==> src/rtl/gcm_ctr_block_gen_if.sv <==
// Handshake bundle between the GCTR counter-block generator and its neighbours:
// message/data inputs from the feeder and the counter/data stream to the AES ladder.
interface gcm_ctr_block_gen_if #(
   parameter int NB_BLK = 128,
   parameter int NB_IV  = 96
);
   logic              i_start;
   logic [NB_IV-1:0]  i_iv;
   logic [NB_BLK-1:0] i_data;
   logic              i_valid;
   logic              i_last;
   logic              o_ready;
   logic [NB_BLK-1:0] o_state;
   logic [NB_BLK-1:0] o_data;
   logic              o_valid;
   logic              o_j0;
   logic              o_last;
   logic              o_busy;
   logic              o_err;

   modport slave (
      input  i_start, i_iv, i_data, i_valid, i_last,
      output o_ready, o_state, o_data, o_valid, o_j0, o_last, o_busy, o_err
   );

   modport master (
      output i_start, i_iv, i_data, i_valid, i_last,
      input  o_ready, o_state, o_data, o_valid, o_j0, o_last, o_busy, o_err
   );
endinterface

==> src/rtl/gcm_ctr_block_gen.sv <==
// GCTR counter-block generator: emits J0 = {IV, 1} with zero data, then pairs
// each accepted input block with inc32 of the previous counter block.
//
// state   | meaning
// --------+-----------------------------------------------------------
// IDLE    | no message; inputs are dropped (sets o_err)
// J0      | one cycle; J0 block is emitted on the next edge
// RUN     | o_ready=1; each accepted block emitted with {IV, CTR}
module gcm_ctr_block_gen #(
   parameter int NB_BYTE = 8,
   parameter int N_BYTES = 16,
   parameter int NB_IV   = 96,
   parameter int NB_CTR  = 32
) (
   input  logic               i_clock,
   input  logic               i_reset,
   gcm_ctr_block_gen_if.slave bus
);
   localparam int NB_BLK = N_BYTES * NB_BYTE;
   localparam logic [NB_CTR-1:0] CTR_ONE   = NB_CTR'(1);
   localparam logic [NB_CTR-1:0] CTR_TWO   = NB_CTR'(2);
   // Blocks accepted before the one that hits the GCM 2^32-2 limit.
   localparam logic [NB_CTR-1:0] CNT_LIMIT = {{(NB_CTR-1){1'b1}}, 1'b0};

   typedef enum logic [1:0] {ST_IDLE, ST_J0, ST_RUN} state_t;

   state_t            state;
   logic [NB_IV-1:0]  iv_q;
   logic [NB_CTR-1:0] ctr;
   logic [NB_CTR-1:0] ctr_nxt;
   logic [NB_CTR-1:0] cnt;
   logic [NB_CTR-1:0] cnt_nxt;
   logic              accept;

   // A restart always wins over a concurrent data beat.
   assign accept = bus.i_valid & (state == ST_RUN) & ~bus.i_start;

   // Next counter and block count; wraps mod 2^32 and leaves the IV field alone.
   always_comb begin
      ctr_nxt = ctr;
      cnt_nxt = cnt;
      if (bus.i_start) begin
         ctr_nxt = CTR_ONE;
         cnt_nxt = '0;
      end else if (state == ST_J0) begin
         ctr_nxt = CTR_TWO;
      end else if (accept) begin
         ctr_nxt = ctr + CTR_ONE;
         cnt_nxt = cnt + CTR_ONE;
      end
   end

   // Counter and block-count registers.
   always_ff @(posedge i_clock or negedge i_reset) begin
      if (!i_reset) begin
         ctr <= '0;
         cnt <= '0;
      end else begin
         ctr <= ctr_nxt;
         cnt <= cnt_nxt;
      end
   end

   // Message FSM with registered ladder-side outputs.
   always_ff @(posedge i_clock or negedge i_reset) begin
      if (!i_reset) begin
         state       <= ST_IDLE;
         iv_q        <= '0;
         bus.o_ready <= 1'b0;
         bus.o_state <= '0;
         bus.o_data  <= '0;
         bus.o_valid <= 1'b0;
         bus.o_j0    <= 1'b0;
         bus.o_last  <= 1'b0;
         bus.o_busy  <= 1'b0;
         bus.o_err   <= 1'b0;
      end else begin
         bus.o_valid <= 1'b0;
         bus.o_j0    <= 1'b0;
         bus.o_last  <= 1'b0;
         if (bus.i_start) begin
            iv_q        <= bus.i_iv;
            state       <= ST_J0;
            bus.o_ready <= 1'b0;
            bus.o_busy  <= 1'b1;
         end else begin
            case (state)
               ST_IDLE: begin
                  if (bus.i_valid) bus.o_err <= 1'b1;
               end
               ST_J0: begin
                  bus.o_state <= {iv_q, ctr};
                  bus.o_data  <= '0;
                  bus.o_valid <= 1'b1;
                  bus.o_j0    <= 1'b1;
                  bus.o_ready <= 1'b1;
                  state       <= ST_RUN;
                  if (bus.i_valid) bus.o_err <= 1'b1;
               end
               ST_RUN: begin
                  if (bus.i_valid) begin
                     bus.o_state <= {iv_q, ctr};
                     bus.o_data  <= bus.i_data;
                     bus.o_valid <= 1'b1;
                     bus.o_last  <= bus.i_last;
                     if (cnt == CNT_LIMIT) bus.o_err <= 1'b1;
                     if (bus.i_last) begin
                        state       <= ST_IDLE;
                        bus.o_ready <= 1'b0;
                        bus.o_busy  <= 1'b0;
                     end
                  end
               end
               default: begin
                  state       <= ST_IDLE;
                  bus.o_ready <= 1'b0;
                  bus.o_busy  <= 1'b0;
               end
            endcase
         end
      end
   end
endmodule

==> src/flat_wrapper.sv <==
// flat-port wrapper written by rule: the top's interface ports become plain ports
module gcm_ctr_block_gen_flat 
#(
   parameter int NB_BYTE = 8,
   parameter int N_BYTES = 16,
   parameter int NB_IV   = 96,
   parameter int NB_CTR  = 32
)
  (i_clock, i_reset, bus_i_start, bus_i_iv, bus_i_data, bus_i_valid, bus_i_last, bus_o_ready, bus_o_state, bus_o_data, bus_o_valid, bus_o_j0, bus_o_last, bus_o_busy, bus_o_err);
  gcm_ctr_block_gen_if #(.NB_IV(NB_IV)) bus_i ();
  input  logic i_clock;
  input  logic i_reset;
  input wire logic [$bits(bus_i.i_start)-1:0] bus_i_start;
  input wire logic [$bits(bus_i.i_iv)-1:0] bus_i_iv;
  input wire logic [$bits(bus_i.i_data)-1:0] bus_i_data;
  input wire logic [$bits(bus_i.i_valid)-1:0] bus_i_valid;
  input wire logic [$bits(bus_i.i_last)-1:0] bus_i_last;
  output wire logic [$bits(bus_i.o_ready)-1:0] bus_o_ready;
  output wire logic [$bits(bus_i.o_state)-1:0] bus_o_state;
  output wire logic [$bits(bus_i.o_data)-1:0] bus_o_data;
  output wire logic [$bits(bus_i.o_valid)-1:0] bus_o_valid;
  output wire logic [$bits(bus_i.o_j0)-1:0] bus_o_j0;
  output wire logic [$bits(bus_i.o_last)-1:0] bus_o_last;
  output wire logic [$bits(bus_i.o_busy)-1:0] bus_o_busy;
  output wire logic [$bits(bus_i.o_err)-1:0] bus_o_err;
  assign bus_i.i_start = bus_i_start;
  assign bus_i.i_iv = bus_i_iv;
  assign bus_i.i_data = bus_i_data;
  assign bus_i.i_valid = bus_i_valid;
  assign bus_i.i_last = bus_i_last;
  assign bus_o_ready = bus_i.o_ready;
  assign bus_o_state = bus_i.o_state;
  assign bus_o_data = bus_i.o_data;
  assign bus_o_valid = bus_i.o_valid;
  assign bus_o_j0 = bus_i.o_j0;
  assign bus_o_last = bus_i.o_last;
  assign bus_o_busy = bus_i.o_busy;
  assign bus_o_err = bus_i.o_err;
  gcm_ctr_block_gen #(.NB_BYTE(NB_BYTE), .N_BYTES(N_BYTES), .NB_IV(NB_IV), .NB_CTR(NB_CTR)) u_core (.i_clock(i_clock), .i_reset(i_reset), .bus(bus_i));
endmodule
==> config.mk <==
export PLATFORM = ihp-sg13g2
export DESIGN_NAME = gcm_ctr_block_gen_flat
export DESIGN_NICKNAME = d
export VERILOG_FILES = /design/src/rtl/gcm_ctr_block_gen_if.sv /design/src/rtl/gcm_ctr_block_gen.sv /design/src/flat_wrapper.sv
export SDC_FILE = /design/constraint.sdc
export NUM_CORES = 1
export LEC_CHECK = 0
export ABC_AREA = 1
export BUFFER_PORTS_ARGS = -buffer_cell sg13g2_buf_2
export CAP_MARGIN = 5
export CORE_ASPECT_RATIO = 1.4
export CORE_MARGIN = 24
export CORE_UTILIZATION = 55
export DETAILED_ROUTE_END_ITERATION = 6
export GPL_ROUTABILITY_DRIVEN = 0
export HOLD_SLACK_MARGIN = 0.08
export PLACE_DENSITY_LB_ADDON = 0.15
export SYNTH_ARGS = -nofsm -noshare
export SYNTH_HDL_FRONTEND = slang
export SYNTH_SLANG_ARGS = --single-unit
==> constraint.sdc <==
create_clock -name i_clock -period 3.1 [get_ports i_clock]
set_input_delay 0.62 -clock i_clock [delete_from_list [all_inputs] [get_ports i_clock]]
set_output_delay 0.62 -clock i_clock [all_outputs]
set_load 0.01 [all_outputs]
Word level (Yosys, flattened, before mapping)
Index checks and enable logic that the tools add are counted.
Word-level totals
  bits of input ports: 229
  logic and storage cells: 71
  bits in registers: 424
  output and inout bits: 262
Cells by class
  add/subtract/negate cells: 2
  multiplexer cells: 32
  equal/unequal tests: 11
  reduce and logical (&&, ||, !) cells: 11
  bitwise operators: 3
Operators by type and width (count)
  case mux 128 bit (2 select lines): 2
  2-to-1 mux 128 bit: 2
  2-to-1 mux 32 bit: 6
  adder 32 x 1 -> 32 bit, second input constant: 2
  equality test 32 bit, second input constant: 1
  2-to-1 mux 1 bit: 14
  AND reduction 3 bit: 3
  inequality test 2 bit, second input constant: 4
  2-to-1 mux 2 bit: 3
  inequality test 3 bit, second input constant: 2
  case mux 1 bit (2 select lines): 3
  case mux 2 bit (3 select lines): 1
  nonzero test 2 bit: 3
  AND reduction 5 bit: 1
  inequality test 2 x 1 -> 1 bit, second input constant: 2
  case mux 1 bit (3 select lines): 1
  nonzero test 3 bit: 1
  bitwise AND 1 bit: 2
  equality test 2 x 1 -> 1 bit, second input constant: 1
  equality test 2 bit, second input constant: 1
  zero test 2 bit: 1
  AND reduction 2 bit: 1
  OR reduction 2 bit: 1
  NOT 1 bit: 1

Logic depth before layout (Yosys ltp)
Gate-level depths: netlist of the first run.
  depth after elaboration: 6
  gate-level depth with buffers: 13
  mapped depth without buffers: 11

Least setup slack after synthesis of the first run
No wires, ideal clock.
  path type: input -> register
  from: input port bus_i_start
  to: register u_core.ctr[16]
  library setup time: 0.119 ns
  required time: 2.981 ns
  slack: 1.236 ns
  arrival: 1.744 ns
  path buffers: 2
  stages: 12
  cells stage by stage: buf_8 -> inv_8 -> nand2_2 -> nor2_2 -> buf_8 -> nand4_1 -> nor3_2 -> nand4_1 -> nor3_2 -> nand2_1 -> nand2_1 -> nor2b_2
Between the ends
  word-level cells in the longest chain between the ends: 3
  elaborated cells on any way between the ends: 4
  classes of those cells: mux: 1; bitwise: 2; reduce/logical: 1
Ends and longest elaborated chain
  start, declared: RTL line flat_wrapper.sv:13  | input wire logic [$bits(bus_i.i_start)-1:0] bus_i_start;
  NOT 1 bit (no source line)
  bitwise AND 1 bit: RTL line gcm_ctr_block_gen.sv:36  | assign accept = bus.i_valid & (state == ST_RUN) & ~bus.i_start;
  nonzero test 3 bit (no source line)
  end signal, assigned: RTL line gcm_ctr_block_gen.sv:59  | ctr <= ctr_nxt;
  end, declared: RTL line gcm_ctr_block_gen.sv:29  | logic [NB_CTR-1:0] ctr;
Parallel ways exist; a longest one is shown, timed or not.
A chain may end at the register's enable or synchronous reset.

Final worst setup path of the first run
  from: input port bus_i_start
  to: register u_core.bus.o_data[111] (netlist name)
Between the ends
  word-level cells in the longest chain between the ends: 2
Ends and longest elaborated chain
  NOT 1 bit (no source line)
  AND reduction 3 bit (no source line)
No other way between the ends.

==> results of run 1 <==
## sequential cells by signal, summed over array words and instances (netlist names)
register            flops
u_core.bus.o_data     128
u_core.bus.o_state    128
u_core.iv_q            96
u_core.cnt             32
u_core.ctr             32
u_core.state            2
u_core.bus.o_busy       1
u_core.bus.o_err        1
u_core.bus.o_j0         1
u_core.bus.o_last       1
u_core.bus.o_valid      1
## cell usage in the layout, fill, tap and decap left out, drive strengths merged, types with 14 or more instances in the layout
| cell type | count |
|---|---|
| a21oi | 98 |
| buf | 765 |
| dfrbpq | 423 |
| inv | 239 |
| mux2 | 109 |
| nand2 | 92 |
| nand3 | 142 |
| nor2 | 126 |
| nor2b | 14 |
| nor3 | 50 |
| o21ai | 191 |
## layout make-up
type                    instances  share of cell area [%]
inverters                     238                    3.33
clock inverters                 1                  0.0138
multi-input cells             856                    21.6
repair buffers                700                    15.3
clock buffers                  65                    7.00
flip-flops and latches        423                    52.7
## routing by layer
layer | GRT usage (%) | vias up | wire length, µm
Metal2 | 27.1 | 6324 | 37100
Metal4 | 0.211 | 4 | 1840
Metal5 | 0 | - | 54
Metal3 | 19.0 | 289 | 34700
Metal1 | - | 6988 | -
## synth_stat cells
cell	n
sg13g2_nor3_2	5
sg13g2_and4_1	1
sg13g2_inv_1	236
sg13g2_a221oi_1	1
sg13g2_nor4_1	4
sg13g2_nand2_2	4
sg13g2_nor3_1	45
sg13g2_o21ai_1	191
sg13g2_and3_1	5
sg13g2_and2_1	3
sg13g2_nor2b_1	13
sg13g2_nand2_1	88
sg13g2_nor2_1	125
sg13g2_inv_8	1
sg13g2_or2_1	1
sg13g2_nand3b_1	1
sg13g2_a21o_1	3
sg13g2_nand3_1	142
sg13g2_a21oi_1	98
sg13g2_dfrbpq_1	423
sg13g2_nand2b_1	1
sg13g2_nand4_1	13
sg13g2_nor2_2	1
sg13g2_inv_2	1
sg13g2_buf_1	89
sg13g2_nor4_2	1
sg13g2_nor2b_2	1
sg13g2_mux2_1	109
sg13g2_buf_8	2
## power breakdown
part / switching, µW / internal, µW
Sequential: 190 / 8030
Combinational: 664 / 557
Clock: 1520 / 2820
Total: 2370 / 11400
## critical path, delay by kind of cell
kind,cells,cell delay (ns)
AO/OA/AOI/OAI,2,0.15
buffers and inverters,8,1.09
AND/OR/NAND/NOR,3,0.30
## metrics by stage
stage,std cells,hold slack (ns),instance area [µm²],power [µW]
after floorplan,1608,0.265,31200,8730
after global placement,2217,0.280,36600,9470
after detailed placement,2217,0.283,36600,9500
after CTS,2283,0.291,39300,13800
after global routing,2283,0.304,39300,14100
final,2283,0.290,39300,13800
## cells by family after synthesis
| logic type | count (synthesis) | share of synthesized area [%] |
|---|---|---|
| AOI/OAI and AO/OA | 293 | 8.56 |
| DFF | 423 | 66.4 |
| and+or+nand+nor | 454 | 12.3 |
| buffers and inverters | 329 | 6.41 |
| muxes | 109 | 6.33 |
## how the worst min path moves through the flow
stage,start,end,slack (ns),cells after the start
CTS,u_core.cnt[9]$_DFFE_PN0P_,u_core.cnt[9]$_DFFE_PN0P_,0.29,2
detailed placement,u_core.cnt[9]$_DFFE_PN0P_,u_core.cnt[9]$_DFFE_PN0P_,0.28,2
floorplan,u_core.cnt[9]$_DFFE_PN0P_,u_core.cnt[9]$_DFFE_PN0P_,0.26,2
finish,u_core.cnt[9]$_DFFE_PN0P_,u_core.cnt[9]$_DFFE_PN0P_,0.29,2
global route,u_core.iv_q[71]$_DFFE_PN0P_,u_core.iv_q[71]$_DFFE_PN0P_,0.30,2
global placement,u_core.cnt[9]$_DFFE_PN0P_,u_core.cnt[9]$_DFFE_PN0P_,0.28,2
==> flow_summary.rst, run 1 <==
.. list-table::
   :header-rows: 1

   * - Metric
     - Value
   * - Initial Util
     - 56.3%
   * - Outcome
     - finished clean
   * - Cell Area, Synth
     - about 31000 µm²
   * - Post-CTS setup repair buffer count
     - 0
   * - Global router's overall resource usage
     - 11.4%
   * - Antenna-violating nets left
     - 0
   * - Worst r2r path cells
     - 11
   * - Pin slew with the least headroom to its limit
     - approximately 0.4 ns
   * - Portion of the post-synthesis area used by sequential elements
     - 66.4%
   * - Root Driver
     - sg13g2_buf_8
   * - Fraction of layout cells with a size suffix above 1
     - approximately a quarter
   * - Arrival @ worst endpoint
     - ~2.2 ns
   * - Req. time, crit path
     - 3.31 ns
   * - FF+latch area
     - approximately 21000 µm²
   * - Input/output buffers
     - 490
   * - Deepest clock path buffer count
     - 3
   * - Min cycle time layout
     - 1.96 ns
   * - Top achievable clock speed
     - 509 MHz
   * - DP Worst Slack
     - 0.810 ns
   * - Pins over their fanout limit
     - 0
   * - Final core utilization
     - around 70%
   * - Crit path capture type
     - flop
   * - Post-synthesis cell type with the largest combined area
     - sg13g2_dfrbpq_1
   * - Fin nets
     - 2510
   * - Total number of H-tree levels
     - 3
   * - Critical path type
     - primary input to flop
   * - Unrepaired setup endpoints after global routing
     - false
   * - Worst VDD drop
     - 0.00598 V
   * - Average instance area after synthesis
     - 19.4 µm²
   * - First-pass GRT wire length
     - 107000 µm
   * - Multi-input gate area
     - 8500 µm²
   * - Leading post-synthesis cells by cell area
     - sg13g2_dfrbpq_1 66%, sg13g2_mux2_1 6.3%, sg13g2_o21ai_1 5.5%
   * - Number of DRC violations after detailed routing
     - 0
   * - Setup-violating endpoint count in the final report
     - 0
   * - Summed negative setup slack over all endpoints
     - 0 ns
   * - Tap cell count
     - 0
   * - Register bit total from synthesis
     - 423
   * - Worst setup path end
     - u_core.bus.o_data[111]$_DFFE_PN0P_
   * - Clock slew seen by the registers of the worst setup and hold paths
     - 0.03 ns
   * - Class of the most critical hold timing path
     - flop to flop
   * - Max Clock Skew
     - 0.00701 ns
   * - Iteration count of the initial detailed-routing pass
     - 5
   * - Largest net degree at the start of global routing
     - 9
   * - Share of the synthesized area in the top cell type
     - 66.4%
   * - Most used cell along the critical path
     - sg13g2_buf_1
   * - RR Endpoint
     - u_core.bus.o_data[111]$_DFFE_PN0P_
   * - Max Transition Viols Final
     - 0
   * - Cell with the largest stage delay on the worst path
     - sg13g2_buf_1
   * - Fillcell total
     - 2402
   * - Total length of routed wires
     - 73800 µm
   * - I/O Pins
     - roughly 490
   * - TritonCTS clock tree
     - done
   * - Horizontal extent of the die
     - 249 µm
   * - Sum of overflow across all layers after global routing
     - 0
   * - Average wire per standard cell
     - 32.3 µm
   * - Portion of the clock cycle consumed by the worst path in the final layout
     - 63.4%
   * - 1st-iter DRT viols
     - between 800 and 900
   * - Reported max-cap violation count
     - 0
   * - Vertical extent of the die
     - 330 µm
   * - Total core area
     - 55500 µm²
   * - Delay contributed by the slowest stage of the critical path
     - 0.19 ns
   * - Layout overhead on the synthesized area
     - 25.9%
   * - Yosys cell types
     - 29
   * - Power per Cell Area
     - 351 nW/µm²
   * - Number of clock sinks
     - 423
   * - Largest fanout on the critical path
     - 8
   * - Diode count
     - 0
   * - Std cell rows
     - 73
   * - Cells after synthesis
     - 1608
   * - Reg2reg start
     - u_core.state[1]$_DFFE_PN0P_
   * - Initial antenna violation count
     - 0
   * - Area of the die
     - 82300 µm²
   * - Clock latency on the worst-skew pair
     - 0.34 ns
   * - Via count of the first global-routing pass
     - between 10000 and 15000
   * - Number of hold-slack violations in the final timing report
     - 0
   * - Critical path origin
     - bus_i_start
   * - Syn Nets
     - 1837
   * - Sum of net half-perimeters after detailed placement
     - 60300 µm
   * - CTS buffer count
     - between 60 and 70
   * - Worst Slack Setup Final
     - approximately 1.1 ns
   * - Via-per-instance ratio
     - 5.96
   * - Via count
     - 13600
   * - Yosys synthesis warning count
     - 1
   * - Cell-by-cell listing of the critical path
     - buf_2 -> inv_8 -> nand2_2 -> nor2_2 -> inv_2 -> o21ai_1 -> buf_8 -> buf_1 -> buf_1 -> buf_1 -> buf_1 -> nand3_1 -> o21ai_1
   * - Cts-stage hold buffer count
     - 0
   * - Startpoint type of the worst setup path
     - primary input
   * - Static Leakage
     - 1.31 µW
   * - Slew margin rel.
     - 84.4%
   * - Worst reg-to-reg setup slack
     - 1.29 ns
   * - PostCTS Resize Cnt
     - 0
(Power assumes the default switching activity.)
==> run 2, diff against run 1 <==
CORE_UTILIZATION = 53   (was 55)
clock period = 1.93 ns   (was 3.1 ns; I/O delays follow)
==> run 2 against run 1 <==
  * Clock skew grew 0.0016 ns
  * Cell area is 1.6% higher
  * Setup slack worse by 0.96 ns
  * Largest power group unchanged
  * Highest routed layer is now Metal4
==> flow_summary.rst, run 2 (synthesis results as in run 1) <==
.. list-table::
   :header-rows: 1

   * - Metric
     - Value
   * - CTS buffer count
     - 62
   * - Sum of net half-perimeters after detailed placement
     - 61100 µm
   * - Power per Cell Area
     - around 570 nW/µm²
   * - I/O Pins
     - 491
   * - Total non-filler cell area in the finished layout
     - 39900 µm²
   * - Reported max-cap violation count
     - 0
   * - 1st-iter DRT viols
     - 807
   * - Total length of routed wires
     - 74700 µm
   * - Global router's overall resource usage
     - 11.3%
   * - Deepest clock path buffer count
     - 3
   * - Via-per-instance ratio
     - 5.87
   * - Largest fanout on the critical path
     - 8
   * - Commonest non-fill, non-tap cell in the layout
     - sg13g2_buf_2
   * - Setup-violating endpoint count in the final report
     - 0
   * - PnR Total Power
     - 22600 µW
   * - Clock latency on the worst-skew pair
     - 0.28 ns
   * - Tap cell count
     - 0
   * - Req. time, crit path
     - 2.09 ns
   * - Clock slew seen by the registers of the worst setup and hold paths
     - 0.02 ns
   * - Root Driver
     - sg13g2_buf_16
   * - Average wire per standard cell
     - 32.2 µm
   * - TritonCTS clock tree
     - done
   * - Outcome
     - finished clean
   * - Layout overhead on the synthesized area
     - 27.8%
   * - Min cycle time layout
     - roughly 1.8 ns
   * - Pins over their fanout limit
     - 0
   * - Cell with the largest stage delay on the worst path
     - sg13g2_buf_1
   * - Total number of H-tree levels
     - 3
   * - Pin slew with the least headroom to its limit
     - ~0.28 ns
   * - Delay contributed by the slowest stage of the critical path
     - 0.28 ns
   * - Class of the most critical hold timing path
     - primary input to flop
   * - Fin nets
     - between 2000 and 3000
   * - Number of hold-slack violations in the final timing report
     - 0
   * - Area of the die
     - 84900 µm²
   * - Max Clock Skew
     - 0.00860 ns
   * - Std cell rows
     - 75
   * - Arrival @ worst endpoint
     - 1.92 ns
   * - Max Transition Viols Final
     - 0
   * - Slew margin rel.
     - 89.0%
   * - Input/output buffers
     - between 400 and 500
   * - Portion of the clock cycle consumed by the worst path in the final layout
     - 91.0%
   * - Most used cells in the layout excluding fill and tap cells
     - 512 x sg13g2_buf_2, 423 x sg13g2_dfrbpq_1, 237 x sg13g2_inv_1
   * - Static Leakage
     - around 1.4 µW
   * - First-pass GRT wire length
     - 109000 µm
   * - Unrepaired setup endpoints after global routing
     - false
   * - Critical path type
     - flop to flop
   * - Largest net degree at the start of global routing
     - 9
   * - Post-CTS setup repair buffer count
     - 0
   * - Vertical extent of the die
     - around 340 µm
   * - PostCTS Resize Cnt
     - 0
   * - Startpoint type of the worst setup path
     - flop
   * - Cell-by-cell listing of the critical path
     - inv_1 -> nand2_2 -> nor2_2 -> inv_2 -> o21ai_1 -> buf_8 -> buf_8 -> buf_1 -> buf_1 -> mux2_1
   * - Cell area after placement
     - 37000 µm²
   * - Number of DRC violations after detailed routing
     - 0
   * - Diode count
     - 0
   * - Fraction of layout cells with a size suffix above 1
     - 26.0%
   * - Worst reg-to-reg setup slack
     - 0.17 ns
   * - Cts-stage hold buffer count
     - 0
   * - Initial Util
     - 53.7%
   * - Worst VDD drop
     - 0.00693 V
   * - Sum of overflow across all layers after global routing
     - 0
   * - Total core area
     - 58100 µm²
   * - Largest registers
     - u_core.bus.o_data: 128 flops, u_core.bus.o_state: 128 flops, u_core.iv_q: 96 flops
   * - Iteration count of the initial detailed-routing pass
     - 5
   * - Horizontal extent of the die
     - roughly 250 µm
   * - Via count of the first global-routing pass
     - approximately 14000
   * - Crit path capture type
     - flop
   * - Top achievable clock speed
     - roughly 570 MHz
   * - Initial antenna violation count
     - 0
   * - Number of clock sinks
     - 423
   * - Antenna-violating nets left
     - 0
   * - Via count
     - 13600
run 2: path summary, 6_finish.rpt:
check	from	endpoint	cells after the start
setup / recovery	u_core.state[0]$_DFFE_PN0P_	u_core.bus.o_state[63]$_DFFE_PN0P_	10
hold / removal	bus_i_iv[59]	u_core.iv_q[59]$_DFFE_PN0P_	3
setup reg to reg	u_core.state[0]$_DFFE_PN0P_	u_core.bus.o_state[63]$_DFFE_PN0P_	10
hold reg to reg	u_core.iv_q[51]$_DFFE_PN0P_	u_core.iv_q[51]$_DFFE_PN0P_	2
max in group asynchronous	i_reset	u_core.bus.o_data[124]$_DFFE_PN0P_	5
min in group asynchronous	i_reset	u_core.iv_q[79]$_DFFE_PN0P_	1
run 2: worst max-delay path, delay by kind of cell (launching register included):
| kind | cells | cell delay [ns] |
|---|---|---|
| AOI/OAI and AO/OA | 1 | 0.10 |
| buffers and inverters | 6 | 0.87 |
| and+or+nand+nor | 2 | 0.25 |
| DFF | 1 | 0.20 |
| muxes | 1 | 0.22 |
run 2: through the flow:
stage	util (%)	hold slack, ns	std cells	worst slack, ns	TNS (ns)
final	68.7	0.272	2321	0.173	0
after global routing	68.7	0.221	2321	0.0164	0
after CTS	68.7	0.217	2321	0.125	0
after detailed placement	63.6	0.285	2255	-0.0432	-0.281
after global placement	63.6	0.280	2252	0.149	0
after floorplan	-	0.265	1608	0.300	0
run 2: layout make-up:
type,instances,area [µm²]
Clock buffer,65,2950
Multi-Input combinational cell,856,8500
Clock inverter,1,5.44
Fill cell,2615,18200
Timing Repair Buffer,738,6440
Inverter,238,1310
Sequential cell,423,20700
run 2: layer usage:
metal / global-route usage (%) / vias to the layer above / routed length [µm]
Metal5: 0 / - / 0
Metal4: 0.0153 / 0 / 1210
Metal3: 18.4 / 200 / 34500
Metal2: 27.6 / 6369 / 39000
Metal1: - / 7065 / -
run 2: power breakdown:
group	internal, µW	switching [µW]
registers	12900	323
logic	925	1060
clock network	4890	2500
==> run 3, diff against run 2 <==
CORE_UTILIZATION = 35   (was 53)
PLACE_DENSITY_LB_ADDON = unset   (was 0.15)
==> run 3 against run 2 <==
  * The flow now finishes with violations (fanout limit)
  * Setup slack got worse by 0.0072 ns
  * Critical endpoint is now u_core.cnt[30]$_DFFE_PN0P_
  * Clock power up 0.5%
  * Count of clock-buffer cells in the layout stayed put
  * Highest routed layer unchanged
==> flow_summary.rst, run 3 (synthesis results as in run 1) <==
.. list-table::
   :header-rows: 1

   * - Metric
     - Value
   * - Outcome
     - finished with violations
   * - Violated checks
     - fanout limit
   * - Req. time, crit path
     - about 2.1 ns
   * - Portion of the clock cycle consumed by the worst path in the final layout
     - between 90% and 100%
   * - Clock slew seen by the registers of the worst setup and hold paths
     - 0.03 ns
   * - Post-route non-filler standard cell count
     - 2327
   * - Static Leakage
     - 3.25 µW
   * - Total core area
     - 87600 µm²
   * - Cells after DPL
     - ~2300
   * - Initial Util
     - a little over a third
   * - Internal Power
     - 18800 µW
   * - Horizontal extent of the die
     - 300 µm
   * - Min cycle time layout
     - 1.76 ns
   * - PostCTS Resize Cnt
     - 0
   * - Pin slew with the least headroom to its limit
     - 0.429 ns
   * - Iteration count of the initial detailed-routing pass
     - 5
   * - Input/output buffers
     - 490
   * - Number of hold-slack violations in the final timing report
     - 0
   * - Cell with the largest stage delay on the worst path
     - sg13g2_nand4_1
   * - 1st-iter DRT viols
     - 587
   * - Fraction of layout cells with a size suffix above 1
     - 26.5%
   * - Std cell rows
     - 92
   * - Fraction of power consumed by sequential logic
     - 58.3%
   * - Antenna-violating nets left
     - 0
   * - Class of the most critical hold timing path
     - primary input to flop
   * - Critical path type
     - flop to flop
   * - Average wire per standard cell
     - 32.4 µm
   * - Reported max-cap violation count
     - 0
   * - Clock latency on the worst-skew pair
     - between 0.2 and 0.3 ns
   * - Final core utilization
     - between 40% and 50%
   * - Combinational cell fraction of total power
     - 9.0%
   * - Vertical extent of the die
     - roughly 400 µm
   * - Via-per-instance ratio
     - slightly below 6
   * - Sum of overflow across all layers after global routing
     - 0
   * - Largest net degree at the start of global routing
     - 9
   * - Number of DRC violations after detailed routing
     - 0
   * - Unrepaired setup endpoints after global routing
     - false
   * - Cts-stage hold buffer count
     - 0
   * - Delay contributed by the slowest stage of the critical path
     - 0.27 ns
   * - Cell-by-cell listing of the critical path
     - nand2_1 -> nor3_2 -> nand3_1 -> inv_1 -> nand4_1 -> nor3_2 -> nand2_1 -> nor2_1 -> nor2_1 -> nor3_1
   * - Largest fanout on the critical path
     - 4
   * - Most used cells in the layout excluding fill and tap cells
     - 513 x sg13g2_buf_2, 423 x sg13g2_dfrbpq_1, 237 x sg13g2_inv_1
   * - Total number of H-tree levels
     - 3
   * - WHS Path Cells
     - 3
   * - Via count of the first global-routing pass
     - 14500
   * - Fin nets
     - 2553
   * - Global router's overall resource usage
     - under 10%
   * - Switch share
     - 17.3%
   * - CTS buffer count
     - 62
   * - Pins over their fanout limit
     - 1
   * - Commonest non-fill, non-tap cell in the layout
     - sg13g2_buf_2
   * - Initial antenna violation count
     - 0
   * - TritonCTS clock tree
     - done
   * - Worst VDD drop
     - 0.00811 V
   * - I/O Pins
     - 491
   * - Max Transition Viols Final
     - 0
   * - Net Switching
     - slightly below 4000 µW
   * - Via count
     - 13500
   * - Clock network power share
     - 32.8%
   * - Post-CTS setup repair buffer count
     - 0
   * - Layout overhead on the synthesized area
     - 28.9%
   * - Startpoint type of the worst setup path
     - flop
   * - Crit path capture type
     - flop
   * - Deepest clock path buffer count
     - 3
   * - Root Driver
     - sg13g2_buf_16
   * - Number of clock sinks
     - 423
   * - Sum of net half-perimeters after detailed placement
     - 61400 µm
   * - Power per Cell Area
     - 564 nW/µm²
   * - Largest registers
     - u_core.bus.o_data: 128 flops, u_core.bus.o_state: 128 flops, u_core.iv_q: 96 flops
   * - First-pass GRT wire length
     - 110000 µm
   * - Top achievable clock speed
     - 567 MHz
   * - Setup-violating endpoint count in the final report
     - 0
   * - Tap cell count
     - 0
   * - Worst r2r path cells
     - 10
   * - Max Clock Skew
     - 0.00848 ns
   * - Arrival @ worst endpoint
     - 1.91 ns
   * - Area of the die
     - 121000 µm²
   * - Total length of routed wires
     - 75300 µm
   * - Slew margin rel.
     - 82.9%
==> run 3: worst paths after layout <==
path / start / end / slack (ns)
max in group asynchronous: i_reset / u_core.bus.o_state[82]$_DFFE_PN0P_ / 0.89
hold reg to reg: u_core.iv_q[83]$_DFFE_PN0P_ / u_core.iv_q[83]$_DFFE_PN0P_ / 0.29
min in group asynchronous: i_reset / u_core.cnt[6]$_DFFE_PN0P_ / 0.57
hold / removal: bus_i_iv[87] / u_core.iv_q[87]$_DFFE_PN0P_ / 0.27
setup / recovery: u_core.cnt[4]$_DFFE_PN0P_ / u_core.cnt[30]$_DFFE_PN0P_ / 0.17
setup reg to reg: u_core.cnt[4]$_DFFE_PN0P_ / u_core.cnt[30]$_DFFE_PN0P_ / 0.17
==> run 3: per-stage QoR <==
step	instance area, µm²	setup TNS [ns]	setup slack [ns]	hold WS (ns)	power, µW
2_1_floorplan	31200	0	0.300	0.265	14000
3_3_place_gp	37300	0	0.127	0.282	15300
3_5_place_dp	37300	-0.871	-0.0592	0.282	15400
4_1_cts	40200	0	0.178	0.207	22800
5_1_grt	40200	0	0.0119	0.199	23300
6_report	40300	0	0.166	0.266	22700
==> run 3: per-layer routing <==
layer / wire (µm) / track usage [%] / up-vias / part of all wire, %
Metal1: - / - / 7084 / -
Metal2: 35500 / 17.7 / 6239 / 47
Metal3: 38600 / 14.2 / 182 / 51
Metal4: 1190 / 0.145 / 0 / 1.6
Metal5: 0 / 0 / - / 0
==> run 3: power groups by stage <==
stage | registers, µW | logic [µW] | clock network [µW]
global placement | 13300 | 2020 | 0
detailed placement | 13300 | 2050 | 0
global route | 13300 | 2240 | 7790
floorplan | 13400 | 658 | 0
finish | 13200 | 2030 | 7430
CTS | 13200 | 2070 | 7520
==> run 3: layout make-up <==
class	instances	area, µm²
clock inverter	1	5.44
clock buffer	65	2950
multi-input combinational	856	8500
sequential	423	20700
antenna	1	5.44
timing repair buffer	743	6760
inverter	238	1310
fill	5004	47400
==> run 3: critical path, delay by kind of cell, from the launching register on <==
family / cells / cell delay, ns
buffers and inverters: 1 / 0.11
DFF: 1 / 0.20
and+or+nand+nor: 9 / 1.32
